## config.mk

```make
export PLATFORM = asap7
export DESIGN_NAME = deskew_ctrl
export DESIGN_NICKNAME = d
export VERILOG_FILES = /design/src/rtl/deskew_ctrl.sv
export SDC_FILE = /design/constraint.sdc
export NUM_CORES = 1
export LEC_CHECK = 0
export ABC_AREA = 1
export BUFFER_PORTS_ARGS = -buffer_cell BUFx2_ASAP7_75t_R
export CAP_MARGIN = 20
export CORE_ASPECT_RATIO = 0.6
export CORE_UTILIZATION = 55
export CORNER = TC
export DETAILED_ROUTE_END_ITERATION = 8
export PLACE_DENSITY = 0.82
export SYNTH_ARGS = -nofsm -noshare
export SYNTH_HDL_FRONTEND = slang
export SYNTH_SLANG_ARGS = --single-unit
```

## constraint.sdc

```tcl
# times in ps, capacitances in fF
create_clock -name i_clock -period 390 [get_ports i_clock]
set_input_delay 117 -clock i_clock [delete_from_list [all_inputs] [get_ports i_clock]]
set_output_delay 117 -clock i_clock [all_outputs]
set_load 2 [all_outputs]
```

## src/rtl/deskew_ctrl.sv

```systemverilog
// deskew_ctrl: measures per-lane alignment-marker arrival and loads equalising FIFO delays.
// Optional DESKEW_ERR_CNT_EN adds a saturating count of deskew-error pulses.
module deskew_ctrl #(
  parameter int N_LANES  = 20,
  parameter int MAX_SKEW = 16,
  parameter int NB_DELAY = $clog2(MAX_SKEW),
  parameter int NB_ERR   = 8
) (
  input  logic                         i_clock,
  input  logic                         i_reset,
  input  logic                         i_enable,
  input  logic                         i_resync,
  input  logic [N_LANES-1:0]           i_am_lock,
  input  logic [N_LANES-1:0]           i_start_of_lane,
  output logic [N_LANES*NB_DELAY-1:0]  o_lane_delay,
  output logic                         o_set_fifo_delay,
  output logic                         o_align_status,
  output logic                         o_valid_skew,
  output logic                         o_deskew_error,
  output logic [NB_ERR-1:0]            o_error_count
);
  localparam logic [3:0] WAIT_LOCK  = 4'b0001;
  localparam logic [3:0] WAIT_FIRST = 4'b0010;
  localparam logic [3:0] COUNT      = 4'b0100;
  localparam logic [3:0] DONE       = 4'b1000;
  logic [3:0] state_q, state_d;
  logic [N_LANES-1:0] seen_q, seen_d, new_lanes;
  logic [NB_DELAY-1:0] cnt_q, cnt_d, skew;
  logic [NB_DELAY-1:0] arr_q [N_LANES];
  logic [NB_DELAY-1:0] arr_d [N_LANES];
  logic [N_LANES*NB_DELAY-1:0] delay_q, delay_d;
  logic set_q, set_d, align_q, align_d, valid_q, valid_d, err_q, err_d, done;
  assign new_lanes = i_start_of_lane & ~seen_q;
  always_comb begin
    state_d = state_q;
    seen_d  = seen_q;
    cnt_d   = cnt_q;
    arr_d   = arr_q;
    delay_d = delay_q;
    align_d = align_q;
    valid_d = valid_q;
    set_d   = 1'b0;
    err_d   = 1'b0;
    done    = 1'b0;
    skew    = '0;
    if (i_resync || (i_enable && !(&i_am_lock))) begin
      state_d = WAIT_LOCK;
      seen_d  = '0;
      cnt_d   = '0;
      align_d = 1'b0;
      valid_d = 1'b0;
    end else if (i_enable) begin
      case (state_q)
        WAIT_LOCK: state_d = WAIT_FIRST;
        WAIT_FIRST: if (|i_start_of_lane) begin
          seen_d = i_start_of_lane;
          cnt_d  = NB_DELAY'(1);
          for (int i = 0; i < N_LANES; i++) if (i_start_of_lane[i]) arr_d[i] = '0;
          state_d = COUNT;
          done    = &i_start_of_lane;
        end
        COUNT: begin
          seen_d = seen_q | new_lanes;
          for (int i = 0; i < N_LANES; i++) if (new_lanes[i]) arr_d[i] = cnt_q;
          if (&(seen_q | new_lanes)) begin
            done = 1'b1;
            skew = cnt_q;
          end else if (cnt_q == NB_DELAY'(MAX_SKEW - 1)) begin
            err_d   = 1'b1;
            seen_d  = '0;
            cnt_d   = '0;
            valid_d = 1'b0;
            state_d = WAIT_FIRST;
          end else cnt_d = cnt_q + NB_DELAY'(1);
        end
        DONE: ;
        default: state_d = WAIT_LOCK;
      endcase
      // arrival never exceeds skew, so the subtraction cannot underflow
      if (done) begin
        state_d = DONE;
        set_d   = 1'b1;
        align_d = 1'b1;
        valid_d = 1'b1;
        for (int i = 0; i < N_LANES; i++) delay_d[i*NB_DELAY +: NB_DELAY] = skew - arr_d[i];
      end
    end
  end
  always_ff @(posedge i_clock) begin
    if (i_reset) begin
      state_q <= WAIT_LOCK;
      seen_q  <= '0;
      cnt_q   <= '0;
      arr_q   <= '{default: '0};
      delay_q <= '0;
      set_q   <= 1'b0;
      align_q <= 1'b0;
      valid_q <= 1'b0;
      err_q   <= 1'b0;
    end else begin
      state_q <= state_d;
      seen_q  <= seen_d;
      cnt_q   <= cnt_d;
      arr_q   <= arr_d;
      delay_q <= delay_d;
      set_q   <= set_d;
      align_q <= align_d;
      valid_q <= valid_d;
      err_q   <= err_d;
    end
  end
`ifdef DESKEW_ERR_CNT_EN
  logic [NB_ERR-1:0] err_cnt_q;
  always_ff @(posedge i_clock) begin
    if (i_reset) err_cnt_q <= '0;
    else if (err_d && !(&err_cnt_q)) err_cnt_q <= err_cnt_q + NB_ERR'(1);
  end
  assign o_error_count = err_cnt_q;
`else
  assign o_error_count = '0;
`endif
  assign o_lane_delay     = delay_q;
  assign o_set_fifo_delay = set_q;
  assign o_align_status   = align_q;
  assign o_valid_skew     = valid_q;
  assign o_deskew_error   = err_q;
endmodule

```

## asap7_excerpts/config.mk

```make
# Some lines of asap7/config.mk
# A value set with ?= is a default, which the design's own settings replace.
export DONT_USE_CELLS          = *x1p*_ASAP7* *xp*_ASAP7*
export DONT_USE_CELLS          += SDF* ICG*
export IO_PLACER_H             ?= M4
export IO_PLACER_V             ?= M5
export MIN_ROUTING_LAYER       ?= M2
export MIN_CLK_ROUTING_LAYER   ?= M4
export MAX_ROUTING_LAYER       ?= M7
```

## asap7_excerpts/tech.lef

```lef
# Some lines of asap7/lef/asap7_tech_1x_201209.lef
LAYER M1
  TYPE ROUTING ;
  DIRECTION VERTICAL ;
  PITCH 0.036 ;
  WIDTH 0.018 ;
END M1
LAYER M2
  TYPE ROUTING ;
  DIRECTION HORIZONTAL ;
  WIDTH 0.018 ;
  PITCH 0.045 0.036 ;
END M2
LAYER M3
  TYPE ROUTING ;
  DIRECTION VERTICAL ;
  PITCH 0.036 ;
  WIDTH 0.018 ;
END M3
LAYER M4
  TYPE ROUTING ;
  DIRECTION HORIZONTAL ;
  PITCH 0.048 ;
  WIDTH 0.024 ;
END M4
LAYER M5
  TYPE ROUTING ;
  DIRECTION VERTICAL ;
  PITCH 0.048 ;
  WIDTH 0.024 ;
END M5
LAYER M6
  TYPE ROUTING ;
  DIRECTION HORIZONTAL ;
  PITCH 0.064 ;
  WIDTH 0.032 ;
END M6
LAYER M7
  TYPE ROUTING ;
  DIRECTION VERTICAL ;
  PITCH 0.064 ;
  WIDTH 0.032 ;
  TYPE ROUTING ;
  DIRECTION VERTICAL ;
END M7
# Some lines of asap7/lef/asap7sc7p5t_28_R_1x_220121a.lef
SITE asap7sc7p5t
  CLASS CORE ;
  SIZE 0.054 BY 0.270 ;
END asap7sc7p5t
```

## asap7_excerpts/setRC.tcl

```tcl
# Some lines of asap7/setRC.tcl
# kohm/um and fF/um, for estimates until the routed wires are extracted.
set_layer_rc -layer M2 -resistance 4.62311E-02 -capacitance 1.84542E-01
set_layer_rc -layer M3 -resistance 3.63251E-02 -capacitance 1.53955E-01
set_layer_rc -layer M4 -resistance 2.03083E-02 -capacitance 1.89434E-01
set_layer_rc -layer M5 -resistance 1.93005E-02 -capacitance 1.71593E-01
set_layer_rc -layer M6 -resistance 1.18619E-02 -capacitance 1.76146E-01
set_layer_rc -layer M7 -resistance 1.25311E-02 -capacitance 1.47030E-01
set_wire_rc -signal -resistance 3.23151E-02 -capacitance 1.73323E-01
set_wire_rc -clock -resistance 5.13971E-02 -capacitance 1.44549E-01
```

## asap7_excerpts/cells.lib

```liberty
/* Parts of the Liberty data used for synthesis and timing (excerpt, values as in the source).
   Cells: for some kinds of gate, the type with the most instances after synthesis of run 1. Some
   cells of the worst setup path after layout of run 1 are included. Some of that path's arcs have
   their delay table, with only the index points near the path's slews and loads. The other tables
   are samples, cut to their first index points. Units and nominal conditions, the same in each
   file, are given once. Other cells, attributes and tables are omitted. */
/* asap7/lib/NLDM/asap7sc7p5t_AO_RVT_TT_nldm_211120.lib.gz */
library (asap7sc7p5t_AO_RVT_TT_nldm_211120) {
  delay_model : table_lookup;
  capacitive_load_unit (1,ff);
  leakage_power_unit : "1pW";
  time_unit : "1ps";
  voltage_unit : "1V";
  nom_temperature : 25;
  nom_voltage : 0.7;
  operating_conditions (PVT_0P7V_25C) {
    process : 1;
    temperature : 25;
    voltage : 0.7;
  }
  lu_table_template (delay_template_7x7_x1) {
    variable_1 : input_net_transition;
    variable_2 : total_output_net_capacitance;
  }
  cell (AO21x1_ASAP7_75t_R) {
    area : 0.08748;
    pin (Y) {
      direction : output;
      function : "(A1 * A2) + (B)";
      max_capacitance : 46.08;
      timing () {
        related_pin : "A1";
        timing_sense : positive_unate;
        timing_type : combinational;
        cell_rise (delay_template_7x7_x1) {
          index_1 ("40, 80, 160");
          index_2 ("0.72, 1.44, 2.88");
          values ( \
            "23.2077, 26.5691, 32.6803", \
            "27.6701, 31.1322, 37.3384", \
            "33.8529, 37.4959, 43.7867" \
          );
        }
      }
    }
    pin (A1) {
      direction : input;
      capacitance : 0.556025;
    }
    pin (A2) {
      direction : input;
      capacitance : 0.57002;
    }
    pin (B) {
      direction : input;
      capacitance : 0.570737;
    }
  }
  cell (AOI21x1_ASAP7_75t_R) {
    area : 0.11664;
    leakage_power () {
      value : 126.959;
    }
    pin (Y) {
      direction : output;
      function : "(!A1 * !B) + (!A2 * !B)";
      max_capacitance : 23.04;
    }
    pin (A1) {
      direction : input;
      capacitance : 1.11252;
    }
    pin (A2) {
      direction : input;
      capacitance : 0.963289;
    }
    pin (B) {
      direction : input;
      capacitance : 1.13437;
    }
  }
}
/* asap7/lib/NLDM/asap7sc7p5t_INVBUF_RVT_TT_nldm_220122.lib.gz */
library (asap7sc7p5t_INVBUF_RVT_TT_nldm_211120) {
  lu_table_template (delay_template_7x7_x1) {
    variable_1 : input_net_transition;
    variable_2 : total_output_net_capacitance;
  }
  cell (BUFx10_ASAP7_75t_R) {
    area : 0.20412;
    pin (Y) {
      direction : output;
      function : "A";
      max_capacitance : 368.64;
      timing () {
        related_pin : "A";
        timing_sense : positive_unate;
        timing_type : combinational;
        cell_rise (delay_template_7x7_x1) {
          index_1 ("20, 40, 80");
          index_2 ("23.04, 46.08");
          values ( \
            "33.5254, 43.3769", \
            "39.7424, 49.6565", \
            "48.8141, 58.7507" \
          );
        }
      }
    }
    pin (A) {
      direction : input;
      capacitance : 1.20694;
    }
  }
  cell (INVx1_ASAP7_75t_R) {
    area : 0.04374;
    leakage_power () {
      value : 51.1588;
    }
    pin (Y) {
      direction : output;
      function : "!A";
      max_capacitance : 46.08;
      timing () {
        related_pin : "A";
        timing_sense : negative_unate;
        timing_type : combinational;
        cell_rise (delay_template_7x7_x1) {
          index_1 ("20, 40");
          index_2 ("1.44, 2.88");
          values ( \
            "15.2686, 21.1646", \
            "20.6986, 28.2361" \
          );
        }
      }
    }
    pin (A) {
      direction : input;
      capacitance : 0.619928;
    }
  }
}
/* asap7/lib/NLDM/asap7sc7p5t_OA_RVT_TT_nldm_211120.lib.gz */
library (asap7sc7p5t_OA_RVT_TT_nldm_211120) {
  lu_table_template (delay_template_7x7_x1) {
    variable_1 : input_net_transition;
    variable_2 : total_output_net_capacitance;
  }
  cell (OAI21x1_ASAP7_75t_R) {
    area : 0.11664;
    pin (Y) {
      direction : output;
      function : "(!A1 * !A2) + (!B)";
      max_capacitance : 46.08;
      timing () {
        related_pin : "A2";
        timing_sense : negative_unate;
        timing_type : combinational;
        cell_rise (delay_template_7x7_x1) {
          index_1 ("40, 80");
          index_2 ("1.44, 2.88, 5.76");
          values ( \
            "21.4119, 27.9083, 39.3948", \
            "27.3503, 35.5232, 49.1045" \
          );
        }
      }
    }
    pin (A1) {
      direction : input;
      capacitance : 1.1124;
    }
    pin (A2) {
      direction : input;
      capacitance : 0.952497;
    }
    pin (B) {
      direction : input;
      capacitance : 1.25069;
    }
  }
}
/* asap7/lib/NLDM/asap7sc7p5t_SEQ_RVT_TT_nldm_220123.lib */
library (asap7sc7p5t_SEQ_RVT_TT_nldm_220123) {
  power_lut_template (passive_power_template_7x1) {
    variable_1 : input_transition_time;
  }
  cell (DFFHQNx1_ASAP7_75t_R) {
    area : 0.2916;
    leakage_power () {
      value : 229.737;
    }
    pin (QN) {
      direction : output;
      function : "IQN";
      max_capacitance : 46.08;
    }
    pin (CLK) {
      direction : input;
      capacitance : 0.474736;
      internal_power () {
        when : "(!D * !QN)";
        fall_power (passive_power_template_7x1) {
          index_1 ("5, 10");
          values ( \
            "0.573837, 0.570405" \
          );
        }
      }
    }
    pin (D) {
      direction : input;
      capacitance : 0.558822;
    }
    ff (IQN,IQNN) {
      clocked_on : "CLK";
      next_state : "!D";
    }
  }
}
```

# == Yosys cells after proc, flatten, opt, wreduce, memory -nomap -nowiden ==
# Cells that the tools add are included.
# word_totals
wordCells,159
in_bits,44
register_bits,192
out_inout_bits,92
# classes
reduce_logical,20
n_bitwise,6
n_eq_ne,12
addsub,21
n_mux,72
# ops
operator,n
$mux 80,3
$mux 4,51
$pmux 80 s2,1
$sub 4x4->4,20
$mux 20,3
$reduce_and 20->1,3
$pmux 20 s2,1
$and 20x20->20,1
$not 20->20,1
$or 20x20->20,1
$reduce_or 20->1,1
$pmux 4 s4,1
$mux 1,10
$ne 3x3->1 const B,3
$eq 4x4->1 const B,2
$pmux 4 s2,1
$reduce_and 4->1,2
$ne 2x2->1 const B,3
$reduce_and 3->1,2
$reduce_bool 2->1,3
$reduce_and 5->1,1
$reduce_or 5->1,1
$add 4x1->4 const B,1
$eq 4x1->1 const B,1
11 further kinds,14

# == Logic depth before layout (Yosys ltp) ==
# Gate-level depths: netlist of run 1.
# logic_depth
ltp_word,10
mapped_depth,15
ltp_nobuf,13

# == Worst setup path after synthesis of run 1 ==
# OpenSTA, ideal clock, no wires.
# synth_timing
path_kind,input to register
from,input port i_start_of_lane[11]
to,register delay_q[78] (netlist: o_lane_delay[78])
n_path_buf,2
required_time_ps,369.4
cell_stages,14
arrival_time_ps,394.5
setup_time_ps,20.6
slack_ps,-25.1
path_cell_list,BUFx6f -> INVx2 -> NAND2x1 -> AND2x2 -> NAND2x1 -> NOR2x2 -> INVx2 -> NOR3x2 -> NAND2x2 -> BUFx3 -> AND2x2 -> OR2x2 -> OA21x2 -> AOI21x1
# synth_via
elab_chain_len,8
elab_cells_between_ends,20
cone_classes,1 x add/sub; 13 x mux; 2 x bitwise; 4 x reduce/logical
# synth_rtl
element,line,source
start: declaration,14,"input logic [N_LANES-1:0] i_start_of_lane,"
$and 20x20->20,33,assign new_lanes = i_start_of_lane & ~seen_q;
$or 20x20->20,65,if (&(seen_q | new_lanes)) begin
$reduce_and 20->1,65,
$mux 4 or $mux 1 (tied branches),65,
$mux 4 or $pmux 1 s2 (tied branches),53,case (state_q)
$mux 4 or $mux 1 (tied branches),52,end else if (i_enable) begin
$mux 4 or $mux 1 (tied branches),46,if (i_resync || (i_enable && !(&i_am_lock))) begin
$sub 4x4->4 or $reduce_and 3->1 (tied branches),n/a,
end signal: assignment,105,delay_q <= delay_d;
end: declaration,31,"logic [N_LANES*NB_DELAY-1:0] delay_q, delay_d;"
# Parallel ways exist; a longest one is shown, timed or not. The select of a mux whose other input is x is not followed.
# A chain may end at the register's enable or synchronous reset.

# == Worst setup path after layout of run 1 ==
# layout_timing
from,register state_q[2]
to,register delay_q[14] (netlist: o_lane_delay[14])
# layout_via
elab_chain_len,5
elab_cells_between_ends,13
cone_classes,1 x add/sub; 2 x eq/ne; 9 x mux; 1 x reduce/logical
# layout_rtl
element,line,source
start: declaration,26,"logic [3:0] state_q, state_d;"
start signal: assignment,101,state_q <= state_d;
$eq 4x3->1 or $eq 4x2->1 (tied branches),53,
"$pmux 80 s2, or another cell as far along",53,
"$mux 80, or another cell as far along",52,
"$mux 80, or another cell as far along",46,
$sub 4x4->4 or $reduce_and 3->1 (tied branches),n/a,
# Parallel ways exist; a longest one is shown, timed or not. The select of a mux whose other input is x is not followed.

# == Cells and area after synthesis of run 1, for the excerpt's cell types ==
# synth_cell_usage
cell_type,n,area_um2
AOI21x1,247,28.810
INVx1,246,10.760
AO21x1,214,18.721
DFFHQNx1,192,55.987
OAI21x1,96,11.197
types not in the excerpt (31),887,90.892
total,1882,216.367

# == Slew, load and delay along the final worst setup path of run 1 ==
# Loads are pin plus wire capacitance. Wire resistance can move a delay away from a plain table lookup.
# layout_path_start
path_kind,register to register
launch_clock_arrival_ps,81.4
# layout_arcs
cell_type,arc,edge_in_out,wire_delay_in_ps,input_transition_ps,output_load_fF,cell_delay_ps,t_out_ps
DFFHQNx1,CLK -> QN,rise -> fall,0.0,18.6,1.95,58.0,139.4
INVx1,A -> Y,fall -> rise,0.2,29.3,2.59,23.0,162.7
AND4x1,A -> Y,rise -> rise,0.2,29.5,5.85,55.9,218.7
BUFx10,A -> Y,rise -> rise,0.4,60.0,26.26,42.0,261.2
BUFx6f,A -> Y,rise -> rise,7.0,40.3,6.89,27.9,296.1
NAND2x1,B -> Y,rise -> fall,0.4,15.6,2.00,13.5,310.0
BUFx6f,A -> Y,fall -> fall,0.1,24.8,20.86,28.8,338.9
OAI21x1,A2 -> Y,fall -> rise,10.9,46.3,3.90,33.1,382.8
AO21x1,A1 -> Y,rise -> rise,0.2,45.8,1.71,28.3,411.3
BUFx3,A -> Y,rise -> rise,0.2,20.5,1.07,19.9,431.5
NAND2x1,B -> Y,rise -> fall,0.1,7.9,1.31,9.2,440.7
AOI21x1,A1 -> Y,fall -> rise,0.1,11.9,0.77,11.6,452.4
# layout_capture
arrival_time_ps,452.5
required_time_ps,456.4
slack_ps,3.9

==> metrics.txt, run 1 <==
slack of the critical path=3.86 ps; clk root buf=BUFx8; Syn Inst Count=1882; CP required=between 400 and 500 ps; gpl congestion=0.630; power share of the clock group=0.454; via count=18114; post-CTS setup buffer count=0; hold bufs inserted after CTS=0; sw frac=0.271; fin crit share=0.990; first-pass detailed-route iteration total=4; post-synth top area share=0.259; Overflow after GRT=0; largest cells by area after synthesis=DFFHQNx1 (26%), AOI21x1 (13%), AO21x1 (8.7%); startpoint types=register; M2 WL=1.81 mm; Post-CTS Resized=0; drt via density=7.72; Largest stage delay, worst path=58 ps; number of global-route vias before repair=17139; Die H=17.4 um; cell count after placement=roughly 2300; M3 wire length=2.81 mm; # H-tree levels=4; Final #Nets=around 2200; Fin. Hold Viols=0; layout cell share with drive strength beyond 1=0.376; Setup Skew=about 11 ps; post-synthesis sequential area ratio=0.259; num rows=56; final setup vio count=0; synthesized flop and latch total=roughly 190; synth unique cells=36; Global Route Usage Sum=0.144; critical-path cell list=INVx1, AND4x1, BUFx10, BUFx6f, NAND2x1, BUFx6f, OAI21x1, AO21x1, BUFx3, NAND2x1, AOI21x1; min cycle time layout=386 ps; n_diodes=0; Worst path slowest cell=DFFHQNx1; DP Worst Slack=-38.5 ps; VDD IR-drop max=4450 uV; Routed wire per std cell=2.43 um; Internal=1.17 mW; DP Area=250 um^2; Sw Pwr=434 uW; Clock Latency Late Sink=86 ps; fillers=~1900; Sink Count=between 150 and 200; Mapped Avg Cell Area=between 0.1 and 0.15 um^2; worst hold path class=register to register; ys async rst share=0; critical path arrival=around 450 ps; port buffer count=127; Max Buffers Root-to-Sink=2; Die W=around 28 um; post-DP HPWL=4.29 mm; core area=roughly 390 um^2; Max FO, Critical Path=28; worst slew pin tran=211 ps; sequential cell area=roughly 56 um^2; Commonest cells post-synth=AOI21x1 (247), INVx1 (246), AO21x1 (214); leading area contributor after synthesis=DFFHQNx1; Area Overhead vs Synth=20.3%; Post-Route Utilization=0.674; total chip power=1.60 mW; number of max-cap violations=0; top-count cell post-synth=AOI21x1; largest net degree at the start of global routing=76; mapped cell area=216 um^2; DRC=0; combinational power share=0.165; Initial Utilization=0.560; global-route wire length before repair=8.86 mm; Setup TNS=0 ps; Pwr Density=6160 nW/um^2; RSZ-0062 raised after global routing=no; CTS buffer count=17; Routed Antenna Nets=0; Slew Limit Fails=0; wire length on M4=929 um; critical path type=register to register; final std cells w/o fill=2345; area of the multi-input gates=139 um^2; outcome=finished clean; CTS clk-pin slew, worst paths=~19 ps; Synth Warn #=1; I/O pin total=136; die area=between 400 and 500 um^2; Finished Cell Area=260 um^2; CP Capture Type=register; top_reg_cell synth=DFFHQNx1; Fin Hold WS=58.4 ps; Initial DRC Count=between 300 and 400; leak pwr=292 nW; sequential power share=0.381; Detailed Route WL=5.71 mm; Slew Limit Headroom=0.342; Peak Freq=2.59 GHz; CTS tree=done
[per-layer routing]
metal  part of all wire  global-route usage  vias to the layer above
M1                    -                   -                     6900
M2                 0.32               0.327                     9583
M3                 0.49               0.299                     1461
M4                 0.16              0.0446                      168
M5                0.026              0.0288                        2
M6                    0                   0                        0
M7                    0            0.000237                        -
[worst paths after layout]
check	startpoint	to	slack, ps	cells after the start
hold reg to reg	arr_q[47]	arr_q[47]	58	1
setup / recovery	state_q[2]	o_lane_delay[14]	4	11
setup reg to reg	state_q[2]	o_lane_delay[14]	4	11
hold / removal	arr_q[47]	arr_q[47]	58	1
[area by class of cell]
| type | instances | share of cell area |
|---|---|---|
| multi-input combinational | 1300 | 0.533 |
| sequential | 192 | 0.215 |
| timing repair buffer | 421 | 0.154 |
| inverter | 251 | 0.0432 |
| clock buffer | 23 | 0.0296 |
| tap | 141 | 0.0158 |
| clock inverter | 9 | 0.00818 |
| tie | 8 | 0.00134 |
[state kept, by name, indices dropped and copies added (netlist names)]
name              count
arr_q                80
o_lane_delay         80
seen_q               20
cnt_q                 4
state_q               4
o_align_status        1
o_deskew_error        1
o_set_fifo_delay      1
o_valid_skew          1
[worst max-delay path: cells and delay by family (launching register included)]
family                 cells  cell delay [ps]
AO/OA/AOI/OAI              3               73
buffers and inverters      5              142
flip-flops                 1               58
AND/OR/NAND/NOR            3               79
[layout by cell type, fill, tap and decap left out, types with 20 or more instances in the layout]
master and count:
AND2x2 70, AOI21x1 247, NOR3x1 22, OA21x2 182
AO21x1 214, AOI211x1 20, DFFHQNx1 191, OR2x2 25
INVx1 241, OAI21x1 96, BUFx3 224, BUFx2 127
OR3x1 28, BUFx6f 62, NAND2x1 75, XOR2x2 40
NOR2x2 29, NOR2x1 126, AND3x1 38
[cells by family (layout without fill, tap and decap cells)]
family / count (synthesis) / count (layout) / synth area share
compound gates: 814 / 814 / 0.409
simple gates: 446 / 446 / 0.201
buf+inv: 389 / 704 / 0.102
flops: 192 / 192 / 0.259
xor+xnor: 40 / 40 / 0.0296
other cells: 1 / 8 / 0.000202
[power groups by stage]
stage	registers [mW]	clock network (mW)	logic, mW
6_report	0.612	0.728	0.264
5_1_grt	0.612	0.748	0.274
4_1_cts	0.613	0.728	0.262
3_5_place_dp	0.631	0	0.261
3_3_place_gp	0.631	0	0.256
2_1_floorplan	0.630	0	0.194
(Power assumes the default switching activity.)
==> inputs of run 2 (changes only) <==
PLACE_DENSITY = 0.85   (was 0.82)
==> run 2 against run 1 <==
Final cell count stayed put. Global-route usage is 0.23 points lower. Non-clock buffer count stayed put. Setup slack better by 5.1 ps. Hold slack better by 0.054 ps. Count of clock-buffer cells in the layout is 2 higher. Core utilization is 0.55 points lower. Die area stayed put. Critical path depth is 2 lower. Largest cell class unchanged.
==> metrics.txt, run 2 (same netlist as run 1, synthesis figures left out) <==
cell count after placement=2313 (unchanged); global-route wire length before repair=8.76 mm (was 8.86 mm); critical-path cell list=INVx1, AND4x2, BUFx10, AOI21x1, AO22x1, AND2x2, OR2x2, OR2x2, AOI21x1 (was INVx1, AND4x1, BUFx10, BUFx6f, NAND2x1, BUFx6f, OAI21x1, AO21x1, BUFx3, NAND2x1, AOI21x1); CP Capture Type=register (unchanged); CTS clk-pin slew, worst paths=17 ps (was 19 ps); critical path type=register to register (unchanged); gpl congestion=0.628 (was 0.630); Area Overhead vs Synth=19.3% (was 20.3%); clk root buf=BUFx8 (unchanged); core area=386 um^2 (unchanged); Global Route Usage Sum=0.142 (was 0.144); leak pwr=290 nW (was 292 nW); Peak Freq=2.62 GHz (was 2.59 GHz); CTS tree=done (unchanged); port buffer count=127 (unchanged); Clock Latency Late Sink=86 ps (about the same); layout cell share with drive strength beyond 1=0.377 (was 0.376); Final #Nets=2235 (unchanged); hold bufs inserted after CTS=0 (unchanged); largest net degree at the start of global routing=76 (unchanged); Overflow after GRT=0 (unchanged); final std cells w/o fill=2345 (unchanged); RSZ-0062 raised after global routing=no (unchanged); Initial Utilization=0.560 (unchanged); CTS buffer count=17 (unchanged); Setup Skew=10.8 ps (was 11.3 ps); die area=479 um^2 (unchanged); CP required=457 ps (was 456 ps); Slew Limit Headroom=0.352 (was 0.342); worst slew pin tran=208 ps (was 211 ps); fillers=1860 (was 1851); via count=18419 (was 18114); Pwr Density=5840 nW/um^2 (was 6160 nW/um^2); n_diodes=0 (unchanged); Detailed Route WL=5.64 mm (was 5.71 mm); min cycle time layout=381 ps (was 386 ps); Initial DRC Count=311 (was 373); Sink Count=192 (unchanged); outcome=finished clean (unchanged); Routed wire per std cell=2.41 um (was 2.43 um); commonest non-fill, non-tap cell in the layout=AOI21x1 (unchanged); Setup TNS=0 ps (unchanged); # H-tree levels=4 (unchanged); Max Buffers Root-to-Sink=2 (unchanged); worst hold path class=register to register (unchanged); DRC=0 (unchanged); Largest stage delay, worst path=55 ps (was 58 ps); Slew Limit Fails=0 (unchanged); post-DP HPWL=4.28 mm (was 4.29 mm); Die H=17.4 um (unchanged); num rows=56 (unchanged); startpoint types=register (unchanged); number of global-route vias before repair=16965 (was 17139); critical path arrival=448 ps (was 452 ps); drt via density=7.85 (was 7.72); Worst path slowest cell=DFFHQNx1 (unchanged); Max FO, Critical Path=38 (was 28); Die W=27.6 um (unchanged); fin crit share=0.977 (was 0.990); Fin. Hold Viols=0 (unchanged); VDD IR-drop max=4420 uV (was 4450 uV); first-pass detailed-route iteration total=4 (unchanged); most frequent cells in the layout=AOI21x1 (247), INVx1 (240), BUFx3 (219), AO21x1 (214), DFFHQNx1 (191) (was AOI21x1 (247), INVx1 (241), BUFx3 (224), AO21x1 (214), DFFHQNx1 (191)); number of max-cap violations=0 (unchanged); I/O pin total=136 (unchanged); Routed Antenna Nets=0 (unchanged); final setup vio count=0 (unchanged)
## run 2: what timing repair did
item                       in CTS  in global routing
gates resized for setup         0                  2
setup endpoints to repair       0                 70
setup buffers                   0                  0
## run 2: worst paths after layout
check                           startpoint               end  slack, ps  depth (start not counted)
worst max-delay path            state_q[2]  o_lane_delay[34]          9                          9
worst min-delay path              arr_q[7]          arr_q[7]         58                          1
worst max register to register  state_q[2]  o_lane_delay[34]          9                          9
worst min register to register    arr_q[7]          arr_q[7]         58                          1
## run 2: layout make-up
| type | count | area, um^2 | share of cell area |
|---|---|---|---|
| clock inverter | 7 | 1.14 | 0.00441 |
| tap | 141 | 4.11 | 0.0159 |
| clock buffer | 25 | 6.69 | 0.0259 |
| multi-input combinational | 1300 | 139 | 0.538 |
| sequential | 192 | 56.0 | 0.217 |
| tie | 8 | 0.350 | 0.00136 |
| timing repair buffer | 421 | 39.8 | 0.154 |
| inverter | 251 | 11.3 | 0.0436 |
## run 2: power breakdown
group	total [mW]	switching, mW	internal (mW)
clock network	0.632	0.261	0.371
logic	0.263	0.139	0.123
registers	0.613	0.0115	0.602
total	1.51	0.412	1.10
## run 2: per-stage QoR
stage          worst slack [ps]   util  cell area, um^2  power, mW  hold WS [ps]
6_report                   8.98  0.668              258       1.51          58.5
3_5_place_dp              -44.5  0.648              250      0.891          58.5
5_1_grt                    2.05  0.668              258       1.53          60.3
2_1_floorplan             -19.0      -              218      0.824          56.6
4_1_cts                    2.47  0.668              258       1.51          58.5
3_3_place_gp              -39.5  0.648              250      0.885          57.7
## run 2: worst max-delay path, delay by kind of cell, from the launching register on
family / cells / cell delay (ps)
AO/OA/AOI/OAI: 3 / 94
buffers and inverters: 2 / 58
flip-flops: 1 / 55
AND/OR/NAND/NOR: 4 / 135
## run 2: per-layer routing
| layer | global-route usage | wire [um] | vias up |
|---|---|---|---|
| M3 | 0.279 | 2650 | 1557 |
| M4 | 0.0463 | 956 | 198 |
| M1 | - | - | 6900 |
| M7 | 0 | 0 | - |
| M5 | 0.0294 | 149 | 2 |
| M6 | 0 | 0 | 0 |
| M2 | 0.338 | 1880 | 9762 |
==> inputs of run 3 (changes only) <==
CORE_UTILIZATION = 60   (was 55)
PLACE_DENSITY = 0.88   (was 0.85)
SETUP_SLACK_MARGIN = 30.0   (was not set)
clock period = 410 ps   (was 390 ps; I/O delays follow)
==> run 3 against run 2 <==
Register-to-register slack improved by 21 ps. Design area down 1.7%. Count of clock-buffer cells in the layout up 4. Core utilization rose by 4.3 points. Sequential cell count is the same. Critical path depth up 2. Power down 5.7%. Clock skew decreased by 3.3 ps. Hold slack worse by 0.34 ps. First-iteration DRC count rose by 1.9%. Clock power shrank 5.7%. Wire length shrank 2.6%. Largest power group unchanged.
==> metrics.txt, run 3 (same netlist as run 1, synthesis figures left out) <==
Initial Utilization=0.607 (was 0.560); Max Buffers Root-to-Sink=2 (unchanged); hold_sp=arr_q[63] (was arr_q[7]); number of global-route vias before repair=16852 (was 16965); combinational power share=0.171 (was 0.174); Final #Nets=2211 (was 2235); die area=443 um^2 (was 479 um^2); Internal=1.04 mW (was 1.10 mW); Max FO, Critical Path=36 (was 38); reg-to-reg endpoint=o_lane_delay[55] (was o_lane_delay[34]); RSZ-0062 raised after global routing=yes (was no); Peak Freq=2.63 GHz (was 2.62 GHz); Hold Path Cell Cnt=1 (unchanged); Sw Pwr=382 uW (was 412 uW); hold bufs inserted after CTS=0 (unchanged); Pwr Density=5600 nW/um^2 (was 5840 nW/um^2); Detailed Route WL=5.49 mm (was 5.64 mm); # H-tree levels=4 (unchanged); Worst R2R Start=state_q[0] (was state_q[2]); Hold Path Sink=arr_q[63] (was arr_q[7]); Fin Hold WS=58.2 ps (was 58.5 ps); global-route wire length before repair=8.54 mm (was 8.76 mm); R2R depth=11 (was 9); layout cell share with drive strength beyond 1=0.376 (was 0.377); leak pwr=283 nW (was 290 nW); Slew Limit Headroom=0.362 (was 0.352); commonest non-fill, non-tap cell in the layout=AOI21x1 (unchanged); Slew Limit Fails=0 (unchanged); most frequent cells in the layout=AOI21x1 (247), INVx1 (234), AO21x1 (214), BUFx3 (214), DFFHQNx1 (191) (was AOI21x1 (247), INVx1 (240), BUFx3 (219), AO21x1 (214), DFFHQNx1 (191)); Fin. Hold Viols=0 (unchanged); critical path launch point=state_q[0] (was state_q[2]); power share of the clock group=0.419 (about the same); Critical Path Most Common Cell=AOI21x1; worst hold path class=register to register (unchanged); Routed wire per std cell=2.40 um (was 2.41 um); core area=357 um^2 (was 386 um^2); Worst R2R Setup Slack=30 ps (was 9 ps); sw frac=0.269 (was 0.273); critical path arrival=452 ps (was 448 ps); Die W=26.5 um (was 27.6 um); Largest stage delay, worst path=59 ps (was 55 ps); Area Overhead vs Synth=17.3% (was 19.3%); worst slew pin tran=204 ps (was 208 ps); I/O pin total=136 (unchanged); CTS tree=done (unchanged); CP required=482 ps (was 457 ps); Worst path slowest cell=DFFHQNx1 (unchanged); Setup TNS=0 ps (unchanged); first-pass detailed-route iteration total=4 (unchanged); fin crit share=0.926 (was 0.977); Overflow after GRT=0 (unchanged); min cycle time layout=380 ps (was 381 ps); outcome=finished clean (unchanged); sequential power share=0.410 (was 0.407); Die H=16.7 um (was 17.4 um); fillers=1659 (was 1860); DRC=0 (unchanged); num rows=54 (was 56); Global Route Usage Sum=0.149 (was 0.142); critical path type=register to register (unchanged); CTS buffer count=17 (unchanged); Top delay family on crit path=simple AND/OR/NAND/NOR gates (unchanged); sum of buffers and inverters on the critical path=4 (was 2); startpoint types=register (unchanged); n_diodes=0 (unchanged); Routed Antenna Nets=0 (unchanged); via count=18258 (was 18419); post-DP HPWL=4.22 mm (was 4.28 mm); largest net degree at the start of global routing=86 (was 76); Setup Skew=7.52 ps (was 10.8 ps); Initial DRC Count=317 (was 311); clk root buf=BUFx8 (unchanged); Sink Count=192 (unchanged); final setup vio count=0 (unchanged); number of max-cap violations=0 (unchanged); VDD IR-drop max=3460 uV (was 4420 uV); port buffer count=127 (unchanged); CP Capture Type=register (unchanged); drt via density=7.98 (was 7.85); CTS clk-pin slew, worst paths=16 ps (was 17 ps); critical-path cell list=INVx1, OR3x1, INVx3, AND4x1, NAND2x1, NAND2x2, NAND3x1, BUFx10, BUFx6f, AOI21x1, AOI21x1 (was INVx1, AND4x2, BUFx10, AOI21x1, AO22x1, AND2x2, OR2x2, OR2x2, AOI21x1); Clock Latency Late Sink=83 ps (was 86 ps); gpl congestion=0.637 (was 0.628)
## run 3: cell types whose count changed in the layout (fill, tap and decap cells not counted), sizes merged
cell	before	now
BUF	446	426
CKINVDC	2	1
INV	256	253
## run 3: power groups by stage
| stage | clock, mW | sequential [mW] | combinational (mW) |
|---|---|---|---|
| 3_3_place_gp | 0 | 0.600 | 0.234 |
| 4_1_cts | 0.594 | 0.584 | 0.241 |
| 3_5_place_dp | 0 | 0.600 | 0.240 |
| 6_report | 0.596 | 0.584 | 0.243 |
| 2_1_floorplan | 0 | 0.599 | 0.190 |
| 5_1_grt | 0.612 | 0.583 | 0.252 |
## run 3: layer usage
layer	wire (um)	global-route usage	up-vias
M4	1050	0.0573	177
M3	2550	0.290	1640
M1	-	-	6853
M6	12	0.00140	0
M2	1720	0.349	9584
M7	0	0	-
M5	156	0.0310	4
## run 3: cell type report
type	instances	area [um^2]	share of cell area
clock inverters	3	0.554	0.00218
repair buffers	397	36.3	0.143
inverters	251	11.4	0.0447
tie cells	8	0.350	0.00138
flip-flops and latches	192	56.0	0.221
clock buffers	29	7.01	0.0276
well taps	108	3.15	0.0124
multi-input cells	1300	139	0.548
## run 3: worst max-delay path by stage
| stage | endpoint | depth (start not counted) |
|---|---|---|
| 6_report | o_lane_delay[55] | 11 |
| 5_1_grt | o_lane_delay[42] | 12 |
| 4_1_cts | o_lane_delay[42] | 9 |
| 3_5_place_dp | o_lane_delay[42] | 14 |
| 3_3_place_gp | o_lane_delay[42] | 14 |
| 2_1_floorplan | o_lane_delay[78] | 14 |
## run 3: metrics by stage
stage	utilization	instance area (um^2)	cells	power [mW]	setup WS [ps]
after floorplan	-	221	1889	0.789	-4.98
after global placement	0.686	245	2241	0.834	-29.7
after detailed placement	0.686	245	2241	0.840	-32.8
after CTS	0.707	252	2273	1.42	30.7
after global routing	0.712	254	2288	1.45	29.0
final	0.712	254	2288	1.42	30.3
## run 3: timing repair
| action | CTS | global route |
|---|---|---|
| hold endpoints to repair | 0 | 0 |
| resized for setup | 2 | 12 |
| setup buffers | 0 | 15 |
| pin swaps | 0 | 3 |
| setup endpoints to repair | 43 | 63 |
## run 3: worst register-to-register path: stages, from the launching register on
cell and delay (ps):
DFFHQNx1 59, INVx1 20, OR3x1 48, INVx3 23, AND4x1 34, NAND2x1 19
NAND2x2 23, NAND3x1 20, BUFx10 31, BUFx6f 67, AOI21x1 16, AOI21x1 11
